--- config.mk ---
export PLATFORM = ihp-sg13g2
export DESIGN_NAME = decode_read_stage
export DESIGN_NICKNAME = d
export VERILOG_FILES = /design/src/rtl/decode_read_stage.sv
export SDC_FILE = /design/constraint.sdc
export NUM_CORES = 2
export LEC_CHECK = 0
export ABC_AREA = 1
export BUFFER_PORTS_ARGS = -buffer_cell sg13g2_buf_2
export CAP_MARGIN = 20
export CORE_MARGIN = 18
export CORE_UTILIZATION = 60
export DETAILED_ROUTE_END_ITERATION = 10
export PLACE_DENSITY = 0.8
export SYNTH_ARGS = -nofsm -noshare
export SYNTH_HDL_FRONTEND = slang
export SYNTH_SLANG_ARGS = --single-unit
--- constraint.sdc ---
create_clock -name clk -period 4.15 [get_ports clk]
set_input_delay 0.2075 -clock clk [delete_from_list [all_inputs] [get_ports clk]]
set_output_delay 0.2075 -clock clk [all_outputs]
set_load 0.005 [all_outputs]
--- src/rtl/decode_read_stage.sv ---
// ARM DP/DT decode and operand-read front end: 16-entry register file with
// writeback bypass, one registered output stage with valid/ready, flush and illegal flag.
module decode_read_stage #(
  parameter int          DATA_W    = 32,
  parameter int          FWD_EN    = 1,
  parameter int unsigned PC_OFFSET = 8
) (
  input  logic              clk,
  input  logic              rst_n,
  input  logic              in_valid,
  output logic              in_ready,
  input  logic [31:0]       inst,
  input  logic [DATA_W-1:0] pc_in,
  input  logic              flush,
  input  logic              wb_en,
  input  logic [3:0]        wb_addr,
  input  logic [DATA_W-1:0] wb_data,
  output logic              out_valid,
  input  logic              out_ready,
  output logic [3:0]        cond,
  output logic [3:0]        alu_op,
  output logic [5:0]        mf_op,
  output logic [3:0]        reg_d,
  output logic              s_cpsr,
  output logic              dp_dt,
  output logic              r_i,
  output logic              illegal,
  output logic [DATA_W-1:0] operand_1,
  output logic [DATA_W-1:0] operand_2,
  output logic [DATA_W-1:0] store_data
);

  logic [DATA_W-1:0] rf [16];
  logic              vld_p1;

  logic [3:0]        alu_op_p0;
  logic [5:0]        mf_op_p0;
  logic              s_cpsr_p0;
  logic              dp_dt_p0;
  logic              illegal_p0;
  logic              is_dp_p0;
  logic [DATA_W-1:0] rn_p0;
  logic [DATA_W-1:0] rm_p0;
  logic [DATA_W-1:0] rd_p0;
  logic [DATA_W-1:0] op1_p0;
  logic [DATA_W-1:0] op2_p0;
  logic [DATA_W-1:0] st_p0;
  logic              capture;

  // R15 reads see the pipelined PC; other addresses may take the same-cycle writeback.
  function automatic logic [DATA_W-1:0] read_reg(
    input logic [3:0]        addr,
    input logic [DATA_W-1:0] stored,
    input logic [DATA_W-1:0] pc,
    input logic              w_en,
    input logic [3:0]        w_addr,
    input logic [DATA_W-1:0] w_data
  );
    if (addr == 4'd15)
      return pc + DATA_W'(PC_OFFSET);
    else if ((FWD_EN != 0) && w_en && (w_addr == addr))
      return w_data;
    else
      return stored;
  endfunction

  function automatic logic [31:0] rot_imm(input logic [7:0] imm8, input logic [3:0] rot);
    logic [63:0] dbl;
    dbl = {24'd0, imm8, 24'd0, imm8} >> {rot, 1'b0};
    return dbl[31:0];
  endfunction

  function automatic logic [DATA_W-1:0] lsl(input logic [DATA_W-1:0] val, input logic [4:0] sh);
    return val << sh;
  endfunction

  assign in_ready  = !vld_p1 || out_ready;
  assign out_valid = vld_p1;
  assign capture   = in_valid && in_ready && !flush;

  // Stage p0: combinational decode and operand read
  always_comb begin
    is_dp_p0   = (inst[27:26] == 2'b00);
    dp_dt_p0   = (inst[27:26] == 2'b01);
    illegal_p0 = inst[27];
    alu_op_p0  = is_dp_p0 ? inst[24:21] : 4'd0;
    s_cpsr_p0  = is_dp_p0 ? inst[20] : 1'b0;
    mf_op_p0   = dp_dt_p0 ? inst[25:20] : 6'd0;
    rn_p0 = read_reg(inst[19:16], rf[inst[19:16]], pc_in, wb_en, wb_addr, wb_data);
    rm_p0 = read_reg(inst[3:0],   rf[inst[3:0]],   pc_in, wb_en, wb_addr, wb_data);
    rd_p0 = read_reg(inst[15:12], rf[inst[15:12]], pc_in, wb_en, wb_addr, wb_data);
    op2_p0 = '0;
    if (is_dp_p0) begin
      if (inst[25])
        op2_p0 = DATA_W'(rot_imm(inst[7:0], inst[11:8]));
      else if (!inst[4] && (inst[6:5] == 2'b00))
        op2_p0 = lsl(rm_p0, inst[11:7]);
      else
        op2_p0 = rm_p0;
    end else if (dp_dt_p0) begin
      if (inst[25])
        op2_p0 = lsl(rm_p0, inst[11:7]);
      else
        op2_p0 = DATA_W'(inst[11:0]);
    end
    op1_p0 = illegal_p0 ? '0 : rn_p0;
    st_p0  = illegal_p0 ? '0 : rd_p0;
  end

  // Stage p1: registered output bundle and register-file writes
  always_ff @(posedge clk or negedge rst_n) begin
    if (!rst_n) begin
      vld_p1     <= 1'b0;
      cond       <= '0;
      alu_op     <= '0;
      mf_op      <= '0;
      reg_d      <= '0;
      s_cpsr     <= 1'b0;
      dp_dt      <= 1'b0;
      r_i        <= 1'b0;
      illegal    <= 1'b0;
      operand_1  <= '0;
      operand_2  <= '0;
      store_data <= '0;
      for (int i = 0; i < 16; i++) rf[i] <= '0;
    end else begin
      if (flush)
        vld_p1 <= 1'b0;
      else if (capture)
        vld_p1 <= 1'b1;
      else if (out_ready)
        vld_p1 <= 1'b0;
      if (capture) begin
        cond       <= inst[31:28];
        alu_op     <= alu_op_p0;
        mf_op      <= mf_op_p0;
        reg_d      <= inst[15:12];
        s_cpsr     <= s_cpsr_p0;
        dp_dt      <= dp_dt_p0;
        r_i        <= inst[25];
        illegal    <= illegal_p0;
        operand_1  <= op1_p0;
        operand_2  <= op2_p0;
        store_data <= st_p0;
      end
      // R15 is the PC, never a stored register.
      if (wb_en && (wb_addr != 4'd15))
        rf[wb_addr] <= wb_data;
    end
  end

endmodule

==> flow_summary.toml <==
[power_and_ir_drop]
clock_power_share = 0.288
switching_share = 0.246
netSwitchingPower_uw = 4470
leakage_uw = 3.07
seq_power_share = 0.544
ir_drop_mv = 13.3
power.density_nw_per_um2 = 220
comb_power_share = 0.168
power.internal_uw = 13700

[clocking]
cts_max_level = 4
cts.clk_slew.worst_paths_ns = 0.02
cts_buffer_depth = 3
root_buffer = "buf_16"
tritoncts = "built"
cts-buffers-inserted = 92
clkLatencyLatePin_ns = 0.35
tritoncts_num_sinks = 599
post_cts_setup_repair_buffer_count = 0

[route]
initialDrtViolationCount = 5284
vias_per_cell = 7.49
via_count = 48700
ant_nets = 0
routedWlPerCell_um = 36.0
drc_violation_count_after_routing = 0
detail_route.wirelength_mm = 234
drt_pass1_iterations = 6

[global_route]
grt_start_max_net_pins = 17
grt-ovfl-total = 0
grt_pass1_wl_mm = 342
initial_antenna_violation_count = 0
grt_pass1_vias = 44500
globalRouteTotalUtil = 0.193

[run]
maxCapViolations = 0

[timing]
fmax_mhz = 315
timing_max_transition_violations_final = 0
worst_slack_ns = 0.980
skew_ns = 0.0143
finalWorstPathRequiredPeriod_ns = 3.17
number_of_max_fanout_violations_in_the_final_report = 1
tns_ns = 0
max_slew_margin = 0.676
setup-violations-final = 0
tightest_slew_ns = 0.813
minimum_hold_slack_ns = 0.0678
timing_hold_violations_final = 0
min_period_over_period = 0.764
rsz_0062_raised_after_global_routing = "false"

[worst_setup_path]
r2r_end = "operand_2[12]$_DFFE_PN0P_"
reg2reg_setup_slack_ns = 1.71
r2r_start = "rf[424]$_DFFE_PN0P_"
cp.buffers_inverters = 9
most_numerous_cell_on_the_critical_path = "buf_1"
reg2regPathDepth = 21
path_delay_family = "buffers and inverters"
endpoint_kind = "flip-flop"
worst_path_largest_cell_delay_ns = 0.23
worst_path_max_delay_cell = "buf_1"
crit_arrival_ns = 3.40
criticalPathCategory = "in2reg"
start_kind = "primary input"
cp.required_ns = 4.38
path_max_fanout = 8

[layout]
finish.instance_area_um2 = 82500
fillers = 6384
synthToLayoutAreaGrowth_pct = 9.74
final_layout_size_suffix_gt1_frac = 0.0619
final-seq-area_um2 = 29300
nNetsFinal = 6608
multi_input_comb_area_um2 = 37900
antenna-diode-count = 0
finalCoreUtilization = 0.664

[place]
io_buffers = 225
place.gp.congestion = 0.594
placedInstanceArea_um2 = 78000
place_ws_ns = 0.768
dp.final_hpwl_mm = 184

[yosys]
synth.top_cell.area_share = 0.390
synth_common_cells = "nand2_1 (1196), o21ai_1 (1189), a21oi_1 (701), dfrbpq_1 (599), buf_1 (581)"
netlist_top_cells_area = "dfrbpq_1 (39%), o21ai_1 (14%), nand2_1 (12%)"
sequential_area_share_after_synthesis = 0.390
ys.flop_type = "dfrbpq_1"
synth_fp_nets = 6126
syn-instance-count = 6020
synth_most_common_cell = "nand2_1"
synth.cell_area_um2 = 75200
yosysTopAreaCell = "dfrbpq_1"
synth.ff_latch_count = 599
synth_area_per_cell_um2 = 12.5
synthesis.yosys.warnings = 1
synth.distinct_cells = 33

[hold_path]
holdCritStartpoint = "inst[22]"
timing.hold.worst.class = "in2reg"
whs_endpoint = "alu_op[1]$_DFFE_PN0P_"
hold_depth = 3

[status]
violations_in_the_final_reports = "max-fanout violations"
status = "finished, violations left"

[die]
taps = 0
fp.dieArea_um2 = 152000
floorplan.die.height_um = 390
die_width_um = 390
initial_core_util = 0.605
floorplan.core_area_um2 = 124000
design.portCount = 226
row_cnt = 93
-- routing by layer --
metal	share of wire	global-route usage	up-vias	routed length, um
Metal5	0.018	0.00615	-	4310
Metal4	0.13	0.0234	353	29600
Metal3	0.47	0.332	4204	111000
Metal2	0.38	0.418	22400	89000
Metal1	-	-	21700	-
-- cells by family after synthesis --
family | share of synthesized area
xor gates and xnor gates | 0.00367
AOI/OAI and AO/OA | 0.281
DFF | 0.390
muxes | 0.00917
buffers and inverters | 0.107
and+or+nand+nor | 0.209
-- worst register-to-register path, stage by stage (launching register included) --
cell and delay [ns]:
dfrbpq_1 0.18, inv_1 0.07, nand2_1 0.05, o21ai_1 0.06, a22oi_1 0.09, nand3_1 0.23, nand3_1 0.20, nand3_1 0.13
nand2_1 0.18, inv_1 0.09, o21ai_1 0.18, nor2_1 0.07, a21oi_1 0.08, inv_1 0.08, nand2_1 0.06, nand3_1 0.11
a21o_1 0.16, nand2_1 0.04, nand2_1 0.05, o21ai_1 0.10, nand2_1 0.06, a21oi_1 0.07
-- per-stage QoR --
stage          instances  total power [uW]
6_report            6506             18200
5_1_grt             6506             18600
4_1_cts             6506             17900
3_5_place_dp        6401             12800
3_3_place_gp        6401             12700
2_1_floorplan       6020             11700
-- worst max path at each step --
stage                     startpoint                        end  slack, ns  depth (start not counted)
after floorplan             pc_in[3]  operand_2[30]$_DFFE_PN0P_       1.96                         28
after global placement       inst[2]  operand_2[29]$_DFFE_PN0P_       0.88                         27
after detailed placement     inst[2]  operand_2[29]$_DFFE_PN0P_       0.77                         27
after CTS                    inst[2]  operand_2[29]$_DFFE_PN0P_       1.19                         27
after global routing         inst[2]  operand_2[29]$_DFFE_PN0P_       0.86                         27
final                        inst[2]  operand_2[29]$_DFFE_PN0P_       0.98                         27
-- what timing repair did --
action                     CTS  global route
setup endpoints to repair    0             0
hold buffers                 7             0
hold endpoints to repair     6             0
resized for setup            0             0
-- power by group through the flow --
stage          registers (uW)  clock network, uW  logic, uW
4_1_cts                  9840               5170       2940
5_1_grt                  9940               5380       3320
3_3_place_gp             9870                  0       2820
3_5_place_dp             9880                  0       2900
6_report                 9880               5220       3050
2_1_floorplan            9590                  0       2070
-- placed cells by master (no fill, tap or decap), types with 97 or more instances in the layout --
| master | synthesis | final |
|---|---|---|
| a21oi_1 | 701 | 701 |
| a22oi_1 | 212 | 212 |
| buf_1 | 581 | 843 |
| buf_16 | 1 | 97 |
| buf_2 | 97 | 238 |
| dfrbpq_1 | 599 | 599 |
| inv_1 | 458 | 459 |
| nand2_1 | 1196 | 1196 |
| nand3_1 | 363 | 363 |
| nor2_1 | 175 | 175 |
| o21ai_1 | 1189 | 1189 |
-- registers in the layout, indices dropped and copies added (netlist names) --
name and flops:
rf 480, operand_1 32, operand_2 32, store_data 32
mf_op 6, alu_op 4, cond 4, reg_d 4
dp_dt 1, illegal 1, out_valid 1, r_i 1
s_cpsr 1
-- cell type report --
| cell class | count | area share |
|---|---|---|
| clock inverters | 1 | 0.0000660 |
| clock buffers | 97 | 0.0533 |
| flip-flops and latches | 599 | 0.356 |
| repair buffers | 1091 | 0.102 |
| inverters | 458 | 0.0302 |
| multi-input cells | 4260 | 0.459 |
No activity file was read; power rests on OpenSTA's default activity.
